The PDK used here is ASAP7 with modified .lib files: the timing, capacitance and power values were changed, while the .lef, .gds and wire RC files are unchanged. All results below are for the modified .lib, and differ from what the original PDK gives.

--- config.mk ---
export PLATFORM = asap7
export DESIGN_NAME = data_bus_arbiter
export DESIGN_NICKNAME = d
export VERILOG_FILES = /design/src/rtl/data_bus_arbiter.sv
export SDC_FILE = /design/constraint.sdc
export NUM_CORES = 1
export LEC_CHECK = 0
export ABC_AREA = 0
export BC_NLDM_LIB_FILES = /design/modified/asap7sc7p5t_AO_RVT_FF_nldm_211120.lib /design/modified/asap7sc7p5t_INVBUF_RVT_FF_nldm_220122.lib /design/modified/asap7sc7p5t_OA_RVT_FF_nldm_211120.lib /design/modified/asap7sc7p5t_SIMPLE_RVT_FF_nldm_211120.lib /design/modified/asap7sc7p5t_SEQ_RVT_FF_nldm_220123.lib
export BUFFER_PORTS_ARGS = -buffer_cell BUFx3_ASAP7_75t_R
export CAP_MARGIN = 20
export CORE_MARGIN = 1
export CORE_UTILIZATION = 46
export CORNER = BC
export DETAILED_ROUTE_END_ITERATION = 10
export PLACE_DENSITY_LB_ADDON = 0.1
export REMOVE_ABC_BUFFERS = 1
export SLEW_MARGIN = 25
export SYNTH_ARGS = -nofsm -noshare
export SYNTH_HDL_FRONTEND = slang
export SYNTH_SLANG_ARGS = --single-unit
export TNS_END_PERCENT = 50
--- constraint.sdc ---
# times in ps, capacitances in fF
create_clock -name i_clk -period 230 [get_ports i_clk]
set_input_delay 23 -clock i_clk [delete_from_list [all_inputs] [get_ports i_clk]]
set_output_delay 23 -clock i_clk [all_outputs]
set_load 2 [all_outputs]
--- src/rtl/data_bus_arbiter.sv ---
// Two-master arbiter and access sequencer for the shared data/GPIO bus.
// Optional feature: define ARB_FIXED_PRIO_EN so that master 0 always wins ties (round-robin otherwise).
module data_bus_arbiter #(
  parameter int REG_WIDTH   = 32,
  parameter int WAIT_CYCLES = 1,
  parameter int MEM_TOP     = 128,
  parameter int GPIO_TOP    = 131
) (
  input  logic                 i_clk,
  input  logic                 i_rst,
  input  logic                 i_req0,
  input  logic [REG_WIDTH-1:0] i_addr0,
  input  logic [REG_WIDTH-1:0] i_wdata0,
  input  logic                 i_we0,
  output logic                 o_ack0,
  output logic [REG_WIDTH-1:0] o_rdata0,
  input  logic                 i_req1,
  input  logic [REG_WIDTH-1:0] i_addr1,
  input  logic [REG_WIDTH-1:0] i_wdata1,
  input  logic                 i_we1,
  output logic                 o_ack1,
  output logic [REG_WIDTH-1:0] o_rdata1,
  output logic [REG_WIDTH-1:0] o_bus_addr,
  output logic [REG_WIDTH-1:0] o_bus_wdata,
  output logic                 o_bus_we,
  input  logic [REG_WIDTH-1:0] i_bus_rdata,
  output logic [1:0]           o_grant,
  output logic                 o_decerr
);

  localparam logic [1:0] IDLE   = 2'd0;
  localparam logic [1:0] ACCESS = 2'd1;
  localparam logic [1:0] ACK    = 2'd2;

  localparam logic [REG_WIDTH-1:0] MEM_TOP_W  = REG_WIDTH'(MEM_TOP);
  localparam logic [REG_WIDTH-1:0] GPIO_TOP_W = REG_WIDTH'(GPIO_TOP);
  localparam logic [3:0]           COUNT_INIT = 4'(WAIT_CYCLES - 1);

  logic [1:0]           state;
  logic [3:0]           count;
  logic                 owner;
  logic                 acc_we;
  logic                 acc_mapped;
`ifndef ARB_FIXED_PRIO_EN
  logic                 last;
`endif

  logic                 pick1;
  logic [REG_WIDTH-1:0] sel_addr;
  logic [REG_WIDTH-1:0] sel_wdata;
  logic                 sel_we;
  logic                 sel_in_mem;
  logic                 sel_in_gpio;
  logic                 sel_mapped;
  logic [REG_WIDTH-1:0] capture;

  // On a tie the winner is the master that did not go last (or always master 0 in fixed mode).
  always_comb begin
    pick1 = 1'b0;
    if (i_req0 && i_req1) begin
`ifdef ARB_FIXED_PRIO_EN
      pick1 = 1'b0;
`else
      pick1 = ~last;
`endif
    end else begin
      pick1 = i_req1;
    end
  end

  always_comb begin
    sel_addr    = pick1 ? i_addr1  : i_addr0;
    sel_wdata   = pick1 ? i_wdata1 : i_wdata0;
    sel_we      = pick1 ? i_we1    : i_we0;
    sel_in_mem  = (sel_addr < MEM_TOP_W);
    sel_in_gpio = !sel_in_mem && (sel_addr < GPIO_TOP_W);
    sel_mapped  = sel_in_mem || sel_in_gpio;
  end

  // Writes and unmapped accesses return zero read data.
  always_comb begin
    capture = (acc_we || !acc_mapped) ? '0 : i_bus_rdata;
  end

  always_ff @(posedge i_clk) begin
    if (i_rst) begin
      state       <= IDLE;
      count       <= 4'd0;
      owner       <= 1'b0;
      acc_we      <= 1'b0;
      acc_mapped  <= 1'b0;
`ifndef ARB_FIXED_PRIO_EN
      last        <= 1'b1;
`endif
      o_ack0      <= 1'b0;
      o_ack1      <= 1'b0;
      o_rdata0    <= '0;
      o_rdata1    <= '0;
      o_bus_addr  <= '0;
      o_bus_wdata <= '0;
      o_bus_we    <= 1'b0;
      o_grant     <= 2'b00;
      o_decerr    <= 1'b0;
    end else begin
      o_ack0   <= 1'b0;
      o_ack1   <= 1'b0;
      o_decerr <= 1'b0;
      case (state)
        IDLE: begin
          if (i_req0 || i_req1) begin
            o_bus_addr  <= sel_addr;
            o_bus_wdata <= sel_wdata;
            o_bus_we    <= sel_we && sel_mapped;
            o_grant     <= pick1 ? 2'b10 : 2'b01;
            owner       <= pick1;
            acc_we      <= sel_we;
            acc_mapped  <= sel_mapped;
`ifndef ARB_FIXED_PRIO_EN
            last        <= pick1;
`endif
            count       <= COUNT_INIT;
            state       <= ACCESS;
          end
        end
        ACCESS: begin
          if (count == 4'd0) begin
            if (owner) begin
              o_rdata1 <= capture;
              o_ack1   <= 1'b1;
            end else begin
              o_rdata0 <= capture;
              o_ack0   <= 1'b1;
            end
            o_decerr <= !acc_mapped;
            o_bus_we <= 1'b0;
            o_grant  <= 2'b00;
            state    <= ACK;
          end else begin
            count <= count - 4'd1;
          end
        end
        ACK: begin
          state <= IDLE;
        end
        default: begin
          state <= IDLE;
        end
      endcase
    end
  end

endmodule

--- asap7_excerpts/config.mk ---
# Some lines of asap7/config.mk
# A value set with ?= is a default, which the design's own settings replace.
export DONT_USE_CELLS          = *x1p*_ASAP7* *xp*_ASAP7*
export DONT_USE_CELLS          += SDF* ICG*
export PLACE_DENSITY ?= 0.60
export MIN_ROUTING_LAYER       ?= M2
export MIN_CLK_ROUTING_LAYER   ?= M4
export MAX_ROUTING_LAYER       ?= M7
--- asap7_excerpts/tech.lef ---
# Some lines of asap7/lef/asap7_tech_1x_201209.lef
LAYER M2
  TYPE ROUTING ;
  DIRECTION HORIZONTAL ;
  WIDTH 0.018 ;
  PITCH 0.045 0.036 ;
END M2
LAYER M3
  TYPE ROUTING ;
  DIRECTION VERTICAL ;
  PITCH 0.036 ;
  WIDTH 0.018 ;
END M3
LAYER M4
  TYPE ROUTING ;
  DIRECTION HORIZONTAL ;
  PITCH 0.048 ;
  WIDTH 0.024 ;
END M4
LAYER M5
  TYPE ROUTING ;
  DIRECTION VERTICAL ;
  PITCH 0.048 ;
  WIDTH 0.024 ;
END M5
LAYER M6
  TYPE ROUTING ;
  DIRECTION HORIZONTAL ;
  PITCH 0.064 ;
  WIDTH 0.032 ;
END M6
LAYER M7
  TYPE ROUTING ;
  DIRECTION VERTICAL ;
  PITCH 0.064 ;
  WIDTH 0.032 ;
  TYPE ROUTING ;
  DIRECTION VERTICAL ;
END M7
# Some lines of asap7/lef/asap7sc7p5t_28_R_1x_220121a.lef
SITE asap7sc7p5t
  CLASS CORE ;
  SIZE 0.054 BY 0.270 ;
END asap7sc7p5t
--- asap7_excerpts/setRC.tcl ---
# Some lines of asap7/setRC.tcl
# Resistance in kohm and capacitance in fF, per um of wire. Final timing uses extracted values instead.
set_layer_rc -layer M2 -resistance 4.62311E-02 -capacitance 1.84542E-01
set_layer_rc -layer M3 -resistance 3.63251E-02 -capacitance 1.53955E-01
set_layer_rc -layer M4 -resistance 2.03083E-02 -capacitance 1.89434E-01
set_layer_rc -layer M5 -resistance 1.93005E-02 -capacitance 1.71593E-01
set_layer_rc -layer M6 -resistance 1.18619E-02 -capacitance 1.76146E-01
set_layer_rc -layer M7 -resistance 1.25311E-02 -capacitance 1.47030E-01
set_wire_rc -signal -resistance 3.23151E-02 -capacitance 1.73323E-01
set_wire_rc -clock -resistance 5.13971E-02 -capacitance 1.44549E-01
--- asap7_excerpts/modified/cells.lib ---
/* modified .lib: these are not the original PDK's values */
/* An excerpt, not the whole library; the values are the modified ones that the flow read. Cells:
   for some kinds of gate, the type with the most total area after synthesis of run 1. Some cells of
   the worst setup path after layout of run 1 are included. Delay tables are given for some arcs of
   that path, cut to the rows and columns near its slews and loads. Of an arc's conditions, only
   those that set its delay on the path are kept. Further tables are examples, with their first few
   index points only. Units and nominal conditions, the same in each file, are given once. Other
   cells, attributes and tables are omitted. */
/* /design/modified/asap7sc7p5t_AO_RVT_FF_nldm_211120.lib (modified) */
library (asap7sc7p5t_AO_RVT_FF_nldm_211120) {
  delay_model : table_lookup;
  capacitive_load_unit (1,ff);
  leakage_power_unit : "1pW";
  time_unit : "1ps";
  voltage_unit : "1V";
  nom_voltage : 0.77;
  lu_table_template (delay_template_7x7_x1) {
    variable_1 : input_net_transition;
    variable_2 : total_output_net_capacitance;
  }
  power_lut_template (power_template_7x7_x1) {
    variable_1 : input_transition_time;
    variable_2 : total_output_net_capacitance;
  }
  cell (AO21x1_ASAP7_75t_R) {
    area : 0.08748;
    leakage_power () {
      value : 97.598;
    }
    pin (Y) {
      direction : output;
      function : "(A1 * A2) + (B)";
      max_capacitance : 46.08;
      timing () {
        related_pin : "B";
        timing_sense : positive_unate;
        timing_type : combinational;
        when : "(!A1 * A2)";
        cell_fall (delay_template_7x7_x1) {
          index_1 ("10, 20");
          index_2 ("1.44, 2.88");
          values ( \
            "20.1139, 24.2733", \
            "22.4353, 26.6197" \
          );
        }
      }
      internal_power () {
        related_pin : "B";
        when : "(!A1 * !A2)";
        rise_power (power_template_7x7_x1) {
          index_1 ("5, 10");
          index_2 ("0.72, 1.44, 2.88");
          values ( \
            "0.142002, 0.148682, 0.154476", \
            "0.135183, 0.140681, 0.146677" \
          );
        }
      }
    }
    pin (A1) {
      direction : input;
      capacitance : 0.868011;
    }
    pin (A2) {
      direction : input;
      capacitance : 0.887842;
    }
    pin (B) {
      direction : input;
      capacitance : 0.888248;
    }
  }
}
/* /design/modified/asap7sc7p5t_INVBUF_RVT_FF_nldm_220122.lib (modified) */
library (asap7sc7p5t_INVBUF_RVT_FF_nldm_211120) {
  lu_table_template (delay_template_7x7_x1) {
    variable_1 : input_net_transition;
    variable_2 : total_output_net_capacitance;
  }
  cell (BUFx2_ASAP7_75t_R) {
    area : 0.0729;
    leakage_power () {
      value : 88.7182;
    }
    pin (Y) {
      direction : output;
      function : "A";
      max_capacitance : 92.16;
    }
    pin (A) {
      direction : input;
      capacitance : 0.802088;
    }
  }
  cell (BUFx6f_ASAP7_75t_R) {
    area : 0.1458;
    pin (Y) {
      direction : output;
      function : "A";
      max_capacitance : 184.32;
      timing () {
        related_pin : "A";
        timing_sense : positive_unate;
        timing_type : combinational;
        cell_fall (delay_template_7x7_x1) {
          index_1 ("20, 40");
          index_2 ("5.76, 11.52, 23.04");
          values ( \
            "28.0313, 32.2323, 39.7488", \
            "35.0145, 39.4103, 47.089" \
          );
        }
      }
    }
    pin (A) {
      direction : input;
      capacitance : 1.85309;
    }
  }
  cell (INVx1_ASAP7_75t_R) {
    area : 0.04374;
    leakage_power () {
      value : 22.8313;
    }
    pin (Y) {
      direction : output;
      function : "!A";
      max_capacitance : 46.08;
      timing () {
        related_pin : "A";
        timing_sense : negative_unate;
        timing_type : combinational;
        cell_rise (delay_template_7x7_x1) {
          index_1 ("5, 10");
          index_2 ("0.72, 1.44, 2.88");
          values ( \
            "4.47881, 6.18182, 9.51658", \
            "5.75337, 7.632, 10.9517" \
          );
        }
      }
    }
    pin (A) {
      direction : input;
      capacitance : 0.765762;
    }
  }
}
/* /design/modified/asap7sc7p5t_OA_RVT_FF_nldm_211120.lib (modified) */
library (asap7sc7p5t_OA_RVT_FF_nldm_211120) {
  lu_table_template (delay_template_7x7_x1) {
    variable_1 : input_net_transition;
    variable_2 : total_output_net_capacitance;
  }
  cell (OA211x2_ASAP7_75t_R) {
    area : 0.11664;
    leakage_power () {
      value : 143.93;
    }
    pin (Y) {
      direction : output;
      function : "(A1 * B * C) + (A2 * B * C)";
      max_capacitance : 92.16;
      timing () {
        related_pin : "A1";
        timing_sense : positive_unate;
        timing_type : combinational;
        cell_fall (delay_template_7x7_x1) {
          index_1 ("5, 10, 20");
          index_2 ("1.44, 2.88, 5.76");
          values ( \
            "25.9193, 29.1489, 34.4216", \
            "27.1231, 30.3685, 35.6369", \
            "29.6233, 32.849, 38.1032" \
          );
        }
      }
    }
    pin (A1) {
      direction : input;
      capacitance : 0.725162;
    }
    pin (A2) {
      direction : input;
      capacitance : 0.764361;
    }
    pin (B) {
      direction : input;
      capacitance : 0.585603;
    }
    pin (C) {
      direction : input;
      capacitance : 0.59933;
    }
  }
}
/* /design/modified/asap7sc7p5t_SIMPLE_RVT_FF_nldm_211120.lib (modified) */
library (asap7sc7p5t_SIMPLE_RVT_FF_nldm_250407) {
  lu_table_template (delay_template_7x7) {
    variable_1 : input_net_transition;
    variable_2 : total_output_net_capacitance;
  }
  power_lut_template (power_template_7x7) {
    variable_1 : input_transition_time;
    variable_2 : total_output_net_capacitance;
  }
  cell (AND2x2_ASAP7_75t_R) {
    area : 0.08748;
    cell_leakage_power : 106.012;
    leakage_power () {
      value : 106.012;
    }
    pin (Y) {
      direction : output;
      function : "(A * B)";
      max_capacitance : 92.16;
      timing () {
        related_pin : "A";
        timing_sense : positive_unate;
        timing_type : combinational;
        cell_rise (delay_template_7x7) {
          index_1 ("5, 10");
          index_2 ("1.44, 2.88");
          values ( \
            "13.9268, 16.3115", \
            "14.8564, 17.2388" \
          );
        }
      }
      internal_power () {
        related_pin : "B";
        rise_power (power_template_7x7) {
          index_1 ("5, 10");
          index_2 ("1.44, 2.88, 5.76");
          values ( \
            "0.791139, 0.817558, 0.842987", \
            "0.779177, 0.802269, 0.830271" \
          );
        }
      }
    }
    pin (A) {
      direction : input;
      capacitance : 0.780427;
    }
    pin (B) {
      direction : input;
      capacitance : 0.796275;
    }
  }
  cell (NAND2x1_ASAP7_75t_R) {
    area : 0.08748;
    cell_leakage_power : 51.8462;
    leakage_power () {
      value : 51.8462;
    }
    pin (Y) {
      direction : output;
      function : "(!A) + (!B)";
      max_capacitance : 46.08;
      timing () {
        related_pin : "A";
        timing_sense : negative_unate;
        timing_type : combinational;
        cell_rise (delay_template_7x7) {
          index_1 ("5, 10");
          index_2 ("0.72, 1.44, 2.88");
          values ( \
            "7.057, 8.87905, 12.4209", \
            "8.54852, 10.3815, 13.9474" \
          );
        }
      }
    }
    pin (A) {
      direction : input;
      capacitance : 1.4782;
    }
    pin (B) {
      direction : input;
      capacitance : 1.48035;
    }
  }
  cell (NOR2x1_ASAP7_75t_R) {
    area : 0.08748;
    cell_leakage_power : 30.2761;
    leakage_power () {
      value : 30.2761;
    }
    pin (Y) {
      direction : output;
      function : "(!A * !B)";
      max_capacitance : 46.08;
      timing () {
        related_pin : "A";
        timing_sense : negative_unate;
        timing_type : combinational;
        cell_rise (delay_template_7x7) {
          index_1 ("5, 10");
          index_2 ("0.72, 1.44");
          values ( \
            "6.6585, 8.51233", \
            "7.85451, 9.76751" \
          );
        }
      }
    }
    pin (A) {
      direction : input;
      capacitance : 1.48164;
    }
    pin (B) {
      direction : input;
      capacitance : 1.5017;
    }
  }
  cell (OR3x1_ASAP7_75t_R) {
    area : 0.08748;
    cell_leakage_power : 61.8857;
    leakage_power () {
      value : 61.8857;
    }
    pin (Y) {
      direction : output;
      function : "(A) + (B) + (C)";
      max_capacitance : 46.08;
    }
    pin (A) {
      direction : input;
      capacitance : 0.725601;
    }
    pin (B) {
      direction : input;
      capacitance : 0.680638;
    }
    pin (C) {
      direction : input;
      capacitance : 0.717357;
    }
  }
  cell (OR4x1_ASAP7_75t_R) {
    area : 0.10206;
    pin (Y) {
      direction : output;
      function : "(A) + (B) + (C) + (D)";
      max_capacitance : 46.08;
      timing () {
        related_pin : "D";
        timing_sense : positive_unate;
        timing_type : combinational;
        cell_fall (delay_template_7x7) {
          index_1 ("10, 20");
          index_2 ("0.72, 1.44");
          values ( \
            "33.1032, 36.7265", \
            "35.001, 38.6342" \
          );
        }
      }
    }
    pin (A) {
      direction : input;
      capacitance : 0.729192;
    }
    pin (B) {
      direction : input;
      capacitance : 0.681146;
    }
    pin (C) {
      direction : input;
      capacitance : 0.679691;
    }
    pin (D) {
      direction : input;
      capacitance : 0.699792;
    }
  }
  cell (OR4x2_ASAP7_75t_R) {
    area : 0.11664;
    pin (Y) {
      direction : output;
      function : "(A) + (B) + (C) + (D)";
      max_capacitance : 92.16;
      timing () {
        related_pin : "B";
        timing_sense : positive_unate;
        timing_type : combinational;
        cell_fall (delay_template_7x7) {
          index_1 ("5, 10, 20");
          index_2 ("2.88, 5.76");
          values ( \
            "41.7699, 48.3836", \
            "42.9697, 49.5801", \
            "45.629, 52.2376" \
          );
        }
      }
    }
    pin (A) {
      direction : input;
      capacitance : 0.729218;
    }
    pin (B) {
      direction : input;
      capacitance : 0.681507;
    }
    pin (C) {
      direction : input;
      capacitance : 0.678968;
    }
    pin (D) {
      direction : input;
      capacitance : 0.698984;
    }
  }
  cell (XNOR2x2_ASAP7_75t_R) {
    area : 0.16038;
    cell_leakage_power : 112.686;
    leakage_power () {
      value : 112.686;
    }
    pin (Y) {
      direction : output;
      function : "(A * B) + (!A * !B)";
      max_capacitance : 92.16;
      timing () {
        related_pin : "A";
        timing_sense : non_unate;
        timing_type : combinational;
        cell_rise (delay_template_7x7) {
          index_1 ("5, 10");
          index_2 ("1.44, 2.88, 5.76");
          values ( \
            "24.0529, 26.6831, 31.4053", \
            "25.3932, 28.0297, 32.747" \
          );
        }
      }
    }
    pin (A) {
      direction : input;
      capacitance : 1.5476;
    }
    pin (B) {
      direction : input;
      capacitance : 1.45051;
    }
  }
}
/* /design/modified/asap7sc7p5t_SEQ_RVT_FF_nldm_220123.lib (modified) */
library (asap7sc7p5t_SEQ_RVT_FF_nldm_220123) {
  lu_table_template (delay_template_7x7) {
    variable_1 : input_net_transition;
    variable_2 : total_output_net_capacitance;
  }
  power_lut_template (passive_power_template_7x1) {
    variable_1 : input_transition_time;
  }
  cell (DFFHQNx1_ASAP7_75t_R) {
    area : 0.2916;
    leakage_power () {
      value : 126.586;
    }
    pin (QN) {
      direction : output;
      function : "IQN";
      max_capacitance : 46.08;
    }
    pin (CLK) {
      direction : input;
      capacitance : 0.480249;
      internal_power () {
        when : "(!D * !QN)";
        fall_power (passive_power_template_7x1) {
          index_1 ("5, 10");
          values ( \
            "0.94162, 0.934019" \
          );
        }
      }
    }
    pin (D) {
      direction : input;
      capacitance : 0.571642;
    }
    ff (IQN,IQNN) {
      clocked_on : "CLK";
      next_state : "!D";
    }
  }
  cell (DFFHQNx2_ASAP7_75t_R) {
    area : 0.30618;
    pin (QN) {
      direction : output;
      function : "IQN";
      max_capacitance : 92.16;
      timing () {
        related_pin : "CLK";
        timing_sense : non_unate;
        timing_type : rising_edge;
        cell_fall (delay_template_7x7) {
          index_1 ("20, 40, 80");
          index_2 ("1.44, 2.88, 5.76, 11.52");
          values ( \
            "40.2111, 43.9264, 49.8625, 58.7724", \
            "43.8103, 47.5227, 53.4551, 62.3636", \
            "48.5161, 52.2323, 58.1733, 67.0708" \
          );
        }
      }
    }
    pin (CLK) {
      direction : input;
      capacitance : 0.480202;
    }
    pin (D) {
      direction : input;
      capacitance : 0.571829;
    }
    ff (IQN,IQNN) {
      clocked_on : "CLK";
      next_state : "!D";
    }
  }
}
# results with the modified .lib
Word-level counts from Yosys, hierarchy flattened
Index checks and enable logic that the tools add are counted.
{ "word_totals": {"register_bits": 144, "output_inout_bits": 134, "in_bits": 166} }
{ "classes": {"bitwise_logic": 4, "eq_ne": 4, "magnitude_cmp": 2, "add_sub_neg": 1, "muxes": 20, "n_reduce_logical": 18} }
{ "ops": {"columns": ["operator", "n"], "rows": [
  ["32-bit two-way mux", 3],
  ["32-bit by 8-bit < comparator with 1-bit output, second input constant", 2],
  ["3-bit AND reduction", 4],
  ["2-bit two-way mux", 5],
  ["4-bit two-way mux", 2],
  ["2-bit one-hot mux with 2 select lines", 2],
  ["4-bit one-hot mux with 2 select lines", 1],
  ["1-bit two-way mux", 6],
  ["2-bit != test, second input constant", 3],
  ["4-bit zero test", 1],
  ["1-bit NOT", 4],
  ["2-bit AND reduction", 2],
  ["4-bit by 1-bit subtractor with 4-bit output, second input constant", 1],
  ["1-bit logical AND", 3],
  ["1-bit logical OR", 3],
  ["3-bit OR reduction", 1],
  ["2-bit by 1-bit equality test with 1-bit output, second input constant", 1],
  ["1-bit zero test", 2],
  ["2-bit zero test", 1],
  ["1-bit one-hot mux with 2 select lines", 1],
  ["2-bit nonzero test", 1]
]} }

Depth between registers and ports, before layout
Gate-level depths: netlist of run 1.
{ "logic_depth": {"word_depth": 10, "mapped_depth": 7} }

Worst setup path before layout of run 1
Ideal clock, no wire load.
{ "synth_timing": {"path_kind": "register to register", "startpoint": "register last", "endpoint": "register acc_mapped", "setup_time_ps": 12.6, "path_slack_ps": -10.2, "n_path_buf": 2, "path_stages_with_launch": 8, "arrival_time_ps": 227.6, "path_cell_list": "DFFHQNx1 BUFx6f OAI21x1 BUFx6f OR5x1 AO221x1 OR4x2 OAI21x1"} }
{ "synth_via": {"elab_chain_cells": 7, "elab_cells_between_ends": 8, "classes_between": "2 x order compare; 2 x mux; 1 x bitwise; 3 x reduce/logical"} }
{ "synth_rtl": {"columns": ["item", "line", "source"], "rows": [
  ["from (decl)", "45", "logic last;"],
  ["from (signal assigned)", "119", "last <= pick1;"],
  ["1-bit NOT (*)", "64", "pick1 = ~last;"],
  ["1-bit two-way mux (*)", "60", "if (i_req0 && i_req1) begin"],
  ["32-bit two-way mux (*)", "72", "sel_addr = pick1 ? i_addr1 : i_addr0;"],
  ["32-bit by 8-bit < comparator with 1-bit output", "75", "sel_in_mem = (sel_addr < MEM_TOP_W);"],
  ["1-bit zero test", "76", "sel_in_gpio = !sel_in_mem && (sel_addr < GPIO_TOP_W);"],
  ["1-bit logical AND", "76", null],
  ["1-bit logical OR (*)", "77", "sel_mapped = sel_in_mem || sel_in_gpio;"],
  ["to (signal assigned)", "117", "acc_mapped <= sel_mapped;"],
  ["to (decl)", "43", "logic acc_mapped;"]
]} }
Mark *: on every way between the ends. The rest lies on a longest branch, timed or not.
A chain may end at the register's enable or synchronous reset.

Worst setup path in the final report of run 1
{ "layout_timing": {"startpoint": "register last", "endpoint": "register o_bus_we"} }
{ "layout_via": {"elab_chain_cells": 10, "elab_cells_between_ends": 12, "classes_between": "2 x order compare; 5 x mux; 1 x bitwise; 4 x reduce/logical"} }
{ "layout_rtl": {"columns": ["item", "line", "source"], "rows": [
  ["1-bit NOT (*)", "64", null],
  ["1-bit two-way mux (*)", "60", null],
  ["32-bit two-way mux", "72", null],
  ["32-bit by 8-bit < comparator with 1-bit output", "75", null],
  ["1-bit zero test", "76", null],
  ["1-bit logical AND", "76", null],
  ["1-bit logical OR", "77", null],
  ["1-bit logical AND (*)", "113", "o_bus_we <= sel_we && sel_mapped;"],
  ["1-bit two-way mux (*)", "110", "if (i_req0 || i_req1) begin"],
  ["1-bit one-hot mux with 2 select lines (*)", "108", "case (state)"],
  ["to (signal assigned)", "113", null],
  ["to (decl)", "25", "output logic o_bus_we,"]
]} }
Mark *: on every way between the ends. The rest lies on a longest branch, timed or not. The select of a mux whose other input is x is not followed.

Use of the excerpt's cells after synthesis of run 1
{ "synth_cell_usage": {"columns": ["cell", "n", "total_area_um2"], "rows": [
  ["DFFHQNx1", 144, 41.990],
  ["AO21x1", 137, 11.985],
  ["AND2x2", 87, 7.611],
  ["INVx1", 143, 6.255],
  ["OA211x2", 40, 4.666],
  ["BUFx2", 53, 3.864],
  ["OR3x1", 40, 3.499],
  ["NAND2x1", 11, 0.962],
  ["OR4x1", 9, 0.919],
  ["NOR2x1", 5, 0.437],
  ["BUFx6f", 2, 0.292],
  ["XNOR2x2", 1, 0.160],
  ["OR4x2", 1, 0.117],
  ["other types (14)", 171, 16.898],
  ["all cells", 844, 99.654]
]} }

Cell delays on the worst setup path of the routed design of run 1
Extracted parasitics: loads include the wires, and delays are computed at the effective capacitance, not at the whole load.
{ "layout_launch": {"path_kind": "register to register", "launch_clk_at_ps": 113.5} }
{ "layout_arcs": {"columns": ["cell", "arc", "edge_in_out", "wire_delay_in_ps", "in_slew_ps", "fanout", "output_load_fF", "cell_delay_ps"], "rows": [
  ["DFFHQNx2", "CLK -> QN", "rise -> fall", 0.0, 22.2, 4, 5.17, 48.8],
  ["BUFx6f", "A -> Y", "fall -> fall", 0.4, 25.7, 7, 6.57, 30.3],
  ["OA211x2", "A1 -> Y", "fall -> fall", 0.8, 15.4, 1, 1.07, 27.6],
  ["AO21x1", "B -> Y", "fall -> fall", 0.1, 11.7, 2, 1.63, 21.0],
  ["OR4x1", "D -> Y", "fall -> fall", 0.1, 13.0, 1, 1.04, 35.3],
  ["OR4x2", "B -> Y", "fall -> fall", 0.1, 14.6, 2, 3.53, 45.4],
  ["OAI21x1", "A2 -> Y", "fall -> rise", 0.8, 23.1, 1, 0.68, 12.7]
]} }
{ "layout_capture": {"arrival_time_ps": 337.0, "t_required_ps": 330.2, "path_slack_ps": -6.8} }

# results with the modified .lib
==> impl_summary.md, run 1 <==
Cells and area
The layout filler cell count is 939. Summing all non-filler instances in the final layout gives an area of approximately 170 um^2. The synthesis-to-finish area growth is 67.6%. The ratio of cells with drive above 1 in the final layout is 0.621. The number of antenna diodes in the final layout is 0. After the last flow step, the layout net total stands at roughly 1,700.

At the end of the flow the core is filled with cells to 0.780.

Timing
The worst path setup slack after routing is -6.75 ps. The maximum frequency from static timing analysis is roughly 4200 MHz. The setup skew after layout is approximately 6.5 ps.

The total count of hold-check failures in the final report was 0. The final critical-path required period is about 240 ps. The number of endpoints failing setup at the final stage is 5.

The final period utilization is 1.03. The worst slew slack as a fraction of its limit is 0.671. The number of pins exceeding their max-slew limit in the final report is 0.

Setup repair after global routing could not meet its margin everywhere. The slew at the pin closest to its max-slew limit is between 100 and 150 ps.

Placed design
The number of I/O port buffers is around 300. The detailed placer's ending HPWL is 1.88 mm. At the end of routability-driven placement, the weighted congestion stood at ~0.57.

The placed instances occupy a cell area of around 130 um^2.

Clocking
The number of buffers added by the clock tree synthesis step is 17. Clock-pin slew was measured on the worst setup and hold paths at 23 ps. The insertion delay of the later-clocked pin in the worst-skew pair is between 100 and 150 ps. The TritonCTS clock tree is done. The number of buffers between clock root and the deepest sink is 2. The cell chosen for the clock root is BUFx4_ASAP7_75t_R.

The count of clock tree sinks is 144. CTS built an H-tree with a depth of 4.

Floorplanning
The I/O pin count is 300. Measured along the y axis, the die boundary spans around 17 um. Row generation in the floorplan step produced 54 rows. The standard cell core area is about 210 um^2. For this configuration, the core starts out at a cell density of 0.465. In this run the horizontal extent of the chip is around 17 um.

The total die area is about 280 um^2.

Yosys
Synthesis inferred 144 register bits. The sequential fraction of the synthesis area is 0.421. Of the total synthesized cell area, the portion taken by full adders, half adders and majority gates is 0. Of the total synthesized cell area, the portion taken by AND, OR, NAND and NOR gates is 0.202. By area the synthesized netlist is led by DFFHQNx1_ASAP7_75t_R 42%, AO21x1_ASAP7_75t_R 12%, AND2x2_ASAP7_75t_R 7.6%, INVx1_ASAP7_75t_R 6.3%, AND3x1_ASAP7_75t_R 6.2%. The total number of yosys warnings is 1. In this run the mean area of a mapped cell was 0.118 um^2. The combined area of all synthesized cells is between 90 and 100 um^2. The number of standard cells after synthesis is 844.

Of the total synthesized cell area, the portion taken by XOR and XNOR cells is 0.00322. After synthesis, the largest family of logic cells by area is compound AO/OA/AOI/OAI gates. The share of synthesized area in the top cell type comes to 0.421.

The cell type with the largest total area after synthesis is DFFHQNx1_ASAP7_75t_R. The number of different library cells used by synthesis comes to 27. The area fraction in compound gates after synthesis was 0.254.

Global route
The maximum number of pins on one net before global-route repair is 42. The total overflow reported by the global router is 0. The number of global-route vias before repair was 9,552. The first global-routing pass estimated about 4.4 mm of wire. In the global route stage, overall resource usage came out at 0.120.

Setup path
In this run the worst path has a maximum fanout of 7. The internal reg-to-reg setup slack is -7 ps. The worst register-to-register path begins at last$_SDFFE_PP1P_.

The data arrival at the endpoint of the critical path is 337 ps. The worst register-to-register path ends at o_bus_we$_SDFFE_PP0P_. The data required time at the worst endpoint is ~330 ps.

The path type of the worst setup path is reg2reg. The sort of element at the end of the critical path is a register. The number of cells on the worst reg-to-reg path is 6. STA classifies the critical path startpoint as a register.

Power and ir drop
The maximum vdd drop is 10,700 uV. The analysis attributes to cell leakage a power of 0.115 uW. The ratio of total power to cell area is 26,500 nW/um^2.

Worst hold path
The hold path startpoint is i_bus_rdata[18]. The path with the worst hold slack has its endpoint at o_rdata0[18]$_SDFFE_PP0P_. The worst min-delay path class is in2reg. Along the worst hold path, the cell count comes to 6.

Route
The detailed router's first-iteration violation count is 231. The wire length per cell after detailed routing is 2.01 um. The number of detailed-route iterations in the first pass is 4. The routed wire length is around 3.4 mm. The count of vias placed by the detailed router is between 10,000 and 15,000. In the routed design, unresolved DRC markers number 0. The detailed-route vias per instance is between 6 and 7. The count of nets left with antenna violations once routing finished came out at 0.

Run status
The flow ran to the end, but the final reports show violations. The checks that failed: setup timing.

Job
The max-capacitance violation count is 0.
==> area by class of cell <==
class / instances / area (um^2) / share of cell area
timing repair buffer: 782 / 63.3 / 0.379
multi-input combinational: 485 / 45.9 / 0.275
sequential: 144 / 42.0 / 0.251
inverter: 144 / 6.33 / 0.0379
clock buffer: 23 / 5.64 / 0.0338
tap: 108 / 3.15 / 0.0189
clock inverter: 9 / 0.744 / 0.00445
==> power breakdown <==
group / switching [uW] / internal [uW]
clock network: 457 / 1220
registers: 36.1 / 1380
logic: 497 / 833
total: 991 / 3430
==> kinds of logic after synthesis <==
| family | Yosys count |
|---|---|
| AOI/OAI and AO/OA | 255 |
| xor gates and xnor gates | 2 |
| buffers and inverters | 215 |
| DFF | 144 |
| and+or+nand+nor | 228 |
==> flip-flops by register name (all words and copies together) (netlist names), 2 cells and up <==
name and count:
count 4, o_rdata1 32, o_rdata0 32, state 2
o_grant 2, o_bus_addr 32, o_bus_wdata 32
==> worst max-delay path: stages, from the launching register on <==
cell                  delay [ps]
DFFHQNx2_ASAP7_75t_R          49
BUFx6f_ASAP7_75t_R            30
OA211x2_ASAP7_75t_R           28
AO21x1_ASAP7_75t_R            21
OR4x1_ASAP7_75t_R             35
OR4x2_ASAP7_75t_R             45
OAI21x1_ASAP7_75t_R           13
==> cell usage after synthesis, drive strengths merged <==
cell    count
OA211      40
OR5         2
AO221       1
OAI21       4
AND4        1
XNOR2       1
AO22        1
NOR2        5
OR4        10
BUF        71
NAND2      11
AOI21       3
AND2       87
OA21       36
AO32       32
OR3        40
OR2         1
AO21      137
AOI22       1
INV       144
DFFHQN    144
AND3       71
XOR2        1
==> how the worst max path moves through the flow <==
stage / start / endpoint / depth (start not counted)
2_1_floorplan: count[1]$_SDFFE_PP0P_ / o_rdata0[28]$_SDFFE_PP0P_ / 5
3_3_place_gp: i_req0 / o_bus_addr[9]$_SDFFE_PP0P_ / 7
3_5_place_dp: i_req0 / o_bus_addr[8]$_SDFFE_PP0P_ / 7
4_1_cts: last$_SDFFE_PP1P_ / acc_mapped$_SDFFE_PP0P_ / 6
5_1_grt: last$_SDFFE_PP1P_ / o_bus_we$_SDFFE_PP0P_ / 6
6_report: last$_SDFFE_PP1P_ / o_bus_we$_SDFFE_PP0P_ / 6
==> per-layer routing <==
layer,track usage,share of wire,vias up,routed length [um]
M6,0,0,0,0
M5,0.0486,0.050,2,172
M1,-,-,4290,-
M2,0.252,0.31,5620,1070
M4,0.0536,0.13,211,441
M3,0.235,0.51,953,1730
M7,0,0,-,0
==> stage by stage <==
| step | hold slack [ps] | setup slack, ps | cells | setup TNS [ps] | power, uW |
|---|---|---|---|---|---|
| after global placement | 37.4 | -25.5 | 1222 | -321 | 2490 |
| final | 3.48 | -6.75 | 1695 | -17.1 | 4430 |
| after global routing | 1.54 | -8.52 | 1695 | -25.5 | 4500 |
| after CTS | -54.9 | -4.46 | 1509 | -8.76 | 4290 |
| after detailed placement | 38.2 | -25.9 | 1222 | -360 | 2490 |
| after floorplan | 18.8 | -214 | 773 | -23998 | 2070 |
==> repair_timing <==
action,4_1_cts,5_1_grt
endpoints found under the setup margin,37,6
pin swaps,7,4
hold buffers,252,186
hold endpoints to repair,141,67
setup buffers,3,0
gates resized for setup,5,1
==> placed cells by master (no fill, tap or decap), types with 4 or more instances in the layout <==
cell,instances
BUFx2_ASAP7_75t_R,438
BUFx3_ASAP7_75t_R,323
DFFHQNx1_ASAP7_75t_R,143
INVx1_ASAP7_75t_R,142
AO21x1_ASAP7_75t_R,137
AND2x2_ASAP7_75t_R,86
AND3x1_ASAP7_75t_R,70
OR3x1_ASAP7_75t_R,40
OA211x2_ASAP7_75t_R,40
OA21x2_ASAP7_75t_R,36
AO32x1_ASAP7_75t_R,32
BUFx6f_ASAP7_75t_R,20
BUFx10_ASAP7_75t_R,17
NAND2x1_ASAP7_75t_R,11
OR4x1_ASAP7_75t_R,9
NOR2x1_ASAP7_75t_R,5
OAI21x1_ASAP7_75t_R,4
INVx4_ASAP7_75t_R,4
Power figures use the tool's default switching activity.
==> run 2: changes to the inputs <==
--- a/config.mk
+++ b/config.mk
@@ -13,6 +13,8 @@
 export CORE_UTILIZATION = 46
 export CORNER = BC
 export DETAILED_ROUTE_END_ITERATION = 10
+export GPL_TIMING_DRIVEN = 0
+export MAX_ROUTING_LAYER = M5
 export PLACE_DENSITY_LB_ADDON = 0.1
 export REMOVE_ABC_BUFFERS = 1
 export SLEW_MARGIN = 25
# results with the modified .lib
==> impl_summary.md, run 2 (same netlist as run 1, synthesis figures left out) <==
Floorplanning
The height of the die is 16.7 um (unchanged). The width of the die is 16.7 um (unchanged). The site row count was 54 (unchanged). The starting density of the core is 0.465 (unchanged).

The standard cell core area is 214 um^2 (unchanged). The total die area came to 279 um^2 (unchanged). The I/O pin count was 300 (unchanged).

Clocking
The clock edge transition at the registers on the reported setup and hold paths is 20 ps (-3 ps). The insertion delay of the later-clocked pin in the worst-skew pair is 113 ps (about the same). The number of buffers between clock root and the deepest sink was 2 (unchanged).

The number of buffers added by the clock tree synthesis step is 17 (unchanged). The CTS H-tree depth is 4 (unchanged). The cell chosen for the clock root is BUFx4_ASAP7_75t_R. The TritonCTS clock tree is done.

The count of clock tree sinks is 144 (unchanged).

Setup path
The depth of the most critical reg-to-reg path is 7 (+1). The startpoint kind of the worst setup timing path is a register. The maximum fanout along the worst path came to 7 (unchanged). The reg-to-reg critical path startpoint is last$_SDFFE_PP1P_. The endpoint identified for the worst register-to-register timing path is o_bus_we$_SDFFE_PP0P_. The data required time at the worst endpoint is 329 ps (about the same).

The path type of the worst setup path is reg2reg. The sort of element at the end of the critical path is a register. The data arrival at the endpoint of the critical path is 355 ps (+18 ps).

The internal reg-to-reg setup slack is -26 ps (-19 ps).

Cells and area
The count of inserted antenna diode cells is 0 (unchanged). The final design instance area without fill was 169 um^2 (+0.89%). The core utilization of the finished layout was 0.787 (+0.00694). The post-layout net count was 1,734 (-0.34%). The layout filler cell count came to 911 (-3.0%).

The ratio of cells with drive above 1 in the final layout is 0.622 (+0.00172). The synthesis-to-finish area growth is 69.1%. Leaving out fill and tap cells, the most frequent cell in the layout is BUFx2_ASAP7_75t_R. The multi-input logic area is 47.7 um^2 (+4.1%). In the layout the commonest cells are 426 x BUFx2_ASAP7_75t_R, 316 x BUFx3_ASAP7_75t_R, 143 x INVx1_ASAP7_75t_R. The register area is 42.1 um^2 (+0.14%).

Route
The number of detailed-route iterations in the first pass is 4 (unchanged). The post-route M2 wirelength is 1.11 mm (+3.2%). The routed length on M3 is 1.76 mm (+1.9%). The detailed router's first-iteration violation count is 247 (+6.9%). The M4 routed wirelength came to 496 um (+12%).

The number of nets with antenna violations after detailed routing is 0 (unchanged). The count of vias placed by the detailed router was 11,300 (+2.3%). The routed wire length is 3.57 mm (+4.6%). The number of design rule violations left after detail routing is 0 (unchanged). The detailed-route vias per instance is 6.71 (+2.7%). The wire length per cell after detailed routing is 2.11 um (+5.0%).

Global route
The number of global-route vias before repair is 9,393 (-1.7%). The total overflow reported by the global router is 0 (unchanged). The maximum number of pins on one net before global-route repair is 65 (+55%). The first-pass GRT wire length is 4.47 mm (+0.74%). The total track usage is 0.159 (+0.0388).

Timing
The total count of hold-check failures in the final report is 7 (+7). The worst path setup slack after routing was -26.2 ps (-19.4 ps). The worst slew slack as a fraction of its limit is 0.256 (-0.415).

The final period utilization is 1.11 (+0.0845). The final critical-path required period came to 256 ps (+19.4 ps). The maximum frequency from static timing analysis is 3900 MHz (-7.6%). The final hold slack is -62.4 ps (-65.9 ps).

The setup skew after layout is 6.24 ps (-0.249 ps). The slew at the pin closest to its max-slew limit is 238 ps (+133 ps). The number of pins exceeding their max-slew limit in the final report was 0 (unchanged). The final setup TNS is -183 ps (-166 ps).

Setup repair after global routing could not meet its margin everywhere. The number of endpoints failing setup at the final stage came to 40 (+35).

Run status
The final reports fail on hold timing, setup timing. The flow ran to the end, but the final reports show violations.

Power and ir drop
The power dissipated by switching net loads is 980 uW (-1.0%). The switching power as a share of total power is 0.224 (+0.000604). The ratio of total power to cell area is 25,900 nW/um^2 (-2.2%).

The maximum vdd drop is 9390 uV (-12%). The sequential group share of total power is 0.324 (+0.004). The logic gate share of total power is 0.320 (+0.019). The proportion of power drawn by the clock network is 0.355 (-0.024).

The internal power is 3390 uW (-1.4%). The total leakage power is 0.117 uW (+1.7%).

Placed design
The routability congestion estimate from global placement is 0.616 (+8.1%). The post-detailed-placement cell area was 127 um^2 (-0.99%). The detailed placer's ending HPWL came to 1.79 mm (-4.7%). The number of I/O port buffers is 299 (unchanged).

Worst hold path
The worst min-delay path class is in2reg. The worst hold path begins at i_rst. The worst hold path cell count is 2 (-4). The path with the worst hold slack has its endpoint at o_grant[0]$_SDFFE_PP0P_.

Job
The max-capacitance violation count was 0 (unchanged).
## run 2: changes by cell type in the layout (fill, tap and decap cells not counted), sizes merged
cell / previous run / this run
NAND2: 11 / 17
AND2: 87 / 89
BUF: 805 / 790
OA21: 36 / 39
INV: 153 / 151
## run 2: metrics by stage
stage	std cells	total power (uW)	setup WS (ps)
2_1_floorplan	773	2070	-214
3_3_place_gp	1180	2500	-304
3_5_place_dp	1198	2490	-125
4_1_cts	1501	4200	-17.7
5_1_grt	1689	4440	-27.4
6_report	1689	4370	-26.2
## run 2: cell type report
type                    count  area share
well taps                 108      0.0187
multi-input cells         496       0.283
flip-flops and latches    144       0.250
clock buffers              25      0.0318
clock inverters             7     0.00268
inverters                 144      0.0379
repair buffers            765       0.376
## run 2: power by group through the flow
stage	clock network, uW	registers [uW]	logic [uW]
6_report	1550	1420	1400
3_5_place_dp	0	1470	1030
3_3_place_gp	0	1470	1020
4_1_cts	1550	1420	1230
5_1_grt	1590	1420	1430
2_1_floorplan	0	1470	605
## run 2: repair_timing
item	in CTS	in global routing
cloned	8	7
setup buffers	13	6
gates resized for setup	20	14
endpoints found under the setup margin	139	119
endpoints found under the hold margin	136	69
pin swaps	12	8
hold buffers	251	175
## run 2: how the worst max path moves through the flow
stage | slack, ps | start | to | cells past startpoint
2_1_floorplan | -214 | count[1]$_SDFFE_PP0P_ | o_rdata0[28]$_SDFFE_PP0P_ | 5
3_3_place_gp | -304 | count[1]$_SDFFE_PP0P_ | o_rdata0[12]$_SDFFE_PP0P_ | 5
3_5_place_dp | -125 | owner$_SDFFE_PP0P_ | o_rdata1[14]$_SDFFE_PP0P_ | 7
4_1_cts | -18 | last$_SDFFE_PP1P_ | o_bus_we$_SDFFE_PP0P_ | 7
5_1_grt | -27 | last$_SDFFE_PP1P_ | o_bus_we$_SDFFE_PP0P_ | 7
6_report | -26 | last$_SDFFE_PP1P_ | o_bus_we$_SDFFE_PP0P_ | 7
## run 2: metal layers
metal,GRT usage,vias to the layer above,part of all wire
M3,0.239,1092,0.49
M2,0.262,5713,0.31
M4,0.0571,237,0.14
M1,-,4292,-
M6,-,0,0
M7,-,-,0
M5,0.0405,0,0.058
## run 2: worst max-delay path, cell delays in order (launching register included)
cell and delay (ps):
DFFHQNx2_ASAP7_75t_R 47, OAI21x1_ASAP7_75t_R 19, BUFx6f_ASAP7_75t_R 37, BUFx12f_ASAP7_75t_R 27
OR3x1_ASAP7_75t_R 26, AO22x1_ASAP7_75t_R 23, OR4x2_ASAP7_75t_R 45, OAI21x1_ASAP7_75t_R 14
==> run 3: changes to the inputs <==
--- a/config.mk
+++ b/config.mk
@@ -10,7 +10,7 @@
 export BUFFER_PORTS_ARGS = -buffer_cell BUFx3_ASAP7_75t_R
 export CAP_MARGIN = 20
 export CORE_MARGIN = 1
-export CORE_UTILIZATION = 46
+export CORE_UTILIZATION = 51
 export CORNER = BC
 export DETAILED_ROUTE_END_ITERATION = 10
 export GPL_TIMING_DRIVEN = 0
==> constraint.sdc (replaced) <==
# times in ps, capacitances in fF
create_clock -name i_clk -period 285 [get_ports i_clk]
set_input_delay 28.5 -clock i_clk [delete_from_list [all_inputs] [get_ports i_clk]]
set_output_delay 28.5 -clock i_clk [all_outputs]
set_load 2 [all_outputs]
# results with the modified .lib
==> impl_summary.md, run 3 (same netlist as run 1, synthesis figures left out) <==
Run status
The run finished, with violations left. The checks that failed: setup timing.

Route
The number of design rule violations left after detail routing was 0 (unchanged). The detailed router's first-iteration violation count is 285 (+15%). The number of nets with antenna violations after detailed routing is 0 (unchanged). The number of detailed-route iterations in the first pass is 4 (unchanged).

The wire length per cell after detailed routing is 2.15 um (+1.5%). The detailed-route vias per instance was 6.80 (+1.3%). The routed wire length was 3.48 mm (-2.7%). The count of vias placed by the detailed router is 11,000 (-2.9%).

Cells and area
The count of inserted antenna diode cells is 0 (unchanged). In the layout the commonest cells are 390 x BUFx2_ASAP7_75t_R, 301 x BUFx3_ASAP7_75t_R, 145 x INVx1_ASAP7_75t_R. The post-layout net count is 1,670 (-3.7%). The ratio of cells with drive above 1 in the final layout is 0.603 (-0.0192).

The core utilization of the finished layout came to 0.839 (+0.0518). The area growth from synthesis to layout is 61.5%. The final non-filler cell total was 1,619 (-4.1%). The layout filler cell count is 744 (-18%). The register area is 42.0 um^2 (-0.10%). The multi-input logic area is 46.7 um^2 (-2.1%). The library cell used most frequently in the layout, excluding fill and tap cells, is BUFx2_ASAP7_75t_R.

Floorplanning
The I/O pin count is 300 (unchanged). The height of the die was 16.0 um (-4.4%). The total die area was 255 um^2 (-8.7%). The standard cell core area is 192 um^2 (-10%).

The width of the die was 16.0 um (-4.4%). The site row count is 51 (-5.6%). The starting density of the core is 0.519 (+0.0541).

Clocking
The number of buffers between clock root and the deepest sink is 2 (unchanged). TritonCTS built the clock tree. The insertion delay of the later-clocked pin in the worst-skew pair is 112 ps (about the same). The count of clock tree sinks is 144 (unchanged).

The clock edge transition at the registers on the reported setup and hold paths is 20 ps (about the same). The CTS H-tree depth is 4 (unchanged). The cell chosen for the clock root is BUFx4_ASAP7_75t_R. The number of buffers added by the clock tree synthesis step is 17 (unchanged).

Timing
The worst slew slack as a fraction of its limit is 0.258 (+0.00177). The worst path setup slack after routing is -4.93 ps (+21.3 ps). The final critical-path required period is 290 ps (+33.7 ps). The number of pins exceeding their max-slew limit in the final report is 0 (unchanged). The slew at the pin closest to its max-slew limit is 237 ps (-0.568 ps). The number of endpoints failing setup at the final stage came to 3 (-93%). The total count of hold-check failures in the final report is 0 (-7).

The final period utilization came to 1.02 (-0.0966). The setup skew after layout was 5.88 ps (-0.357 ps). The final hold slack is 2.82 ps (+65.3 ps). The final setup TNS is -9.89 ps (+173 ps).

Setup repair after global routing could not meet its margin everywhere. The maximum frequency from static timing analysis came to 3450 MHz (-12%).

Setup path
The critical path in this run is classified as reg2reg. The depth of the most critical reg-to-reg path was 7 (unchanged). The data required time at the worst endpoint was 394 ps (+65 ps). The worst register-to-register path begins at state[1]$_SDFFE_PP0P_. The startpoint kind of the worst setup timing path is a register. The worst setup path is captured at a register. The maximum fanout along the worst path is 35 (+28). The data arrival at the endpoint of the critical path is 398 ps (+43 ps). The worst setup path startpoint is state[1]$_SDFFE_PP0P_.

Global route
The maximum number of pins on one net before global-route repair is 65 (unchanged). The number of global-route vias before repair is 9,347 (-0.49%). The first-pass GRT wire length was 4.49 mm (+0.47%). The total overflow reported by the global router is 0 (unchanged). The total track usage came to 0.173 (+0.0140).

Worst hold path
In this run the most critical hold path is launched from i_addr0[23]. The worst hold path belongs to the class in2reg. The worst hold path cell count was 5 (+3).

Power and ir drop
The total leakage power was 0.110 uW (-5.8%). The ratio of total power to cell area came to 20,400 nW/um^2 (-21%). The maximum vdd drop is 7750 uV (-17%).

Placed design
The number of placed instances with taps included is 1,191 (-0.58%). The detailed placer's ending HPWL came to 1.80 mm (+0.52%). The number of I/O port buffers is 299 (unchanged). The routability congestion estimate from global placement was 0.606 (-1.7%).

Job
The max-capacitance violation count is 0 (unchanged).
==> run 3: final cells by class <==
cell class / instances / area share
timing repair buffer: 707 / 0.360
multi-input combinational: 490 / 0.291
sequential: 144 / 0.261
inverter: 144 / 0.0394
clock buffer: 20 / 0.0258
tap: 102 / 0.0185
clock inverter: 12 / 0.00507
==> run 3: final timing paths <==
| kind | endpoint | slack (ps) |
|---|---|---|
| max | o_bus_addr[2]$_SDFFE_PP0P_ | -5 |
| min | o_bus_addr[23]$_SDFFE_PP0P_ | 3 |
| max reg2reg | o_bus_addr[2]$_SDFFE_PP0P_ | -5 |
| min reg2reg | o_decerr$_SDFF_PP0_ | 33 |
==> run 3: routing by layer <==
metal	part of all wire	vias to the layer above	track usage	wire [um]
M7	0	-	-	0
M6	0	0	-	0
M5	0.064	0	0.0471	223
M4	0.12	242	0.0593	426
M3	0.52	979	0.275	1800
M2	0.29	5628	0.267	1030
M1	-	4158	-	-
==> run 3: power by group <==
part / switching [uW] / internal (uW) / total [uW]
sequential: 33.6 / 1110 / 1150
combinational: 405 / 669 / 1070
clock: 334 / 732 / 1070
total: 773 / 2510 / 3290
==> run 3: worst max-delay path, stage by stage (launching register included) <==
cell                  delay, ps
DFFHQNx1_ASAP7_75t_R         46
AND2x4_ASAP7_75t_R           28
OAI21x1_ASAP7_75t_R          29
BUFx6f_ASAP7_75t_R           38
BUFx6f_ASAP7_75t_R           35
OR3x1_ASAP7_75t_R            33
BUFx2_ASAP7_75t_R            25
OA211x2_ASAP7_75t_R          30
==> run 3: per-stage QoR <==
| stage | total power, uW | cell area [um^2] | setup slack (ps) |
|---|---|---|---|
| global route | 3340 | 161 | -3.58 |
| CTS | 3170 | 150 | 4.27 |
| global placement | 2010 | 123 | -243 |
| finish | 3290 | 161 | -4.93 |
| floorplan | 1670 | 94.1 | -159 |
| detailed placement | 2010 | 127 | -52.3 |
==> run 3: repair_timing <==
item | CTS | global route
setup buffers | 2 | 0
hold buffers | 247 | 143
endpoints found under the hold margin | 136 | 53
endpoints found under the setup margin | 102 | 21
gates resized for setup | 6 | 1
pin swaps | 4 | 1
gates cloned | 4 | 1
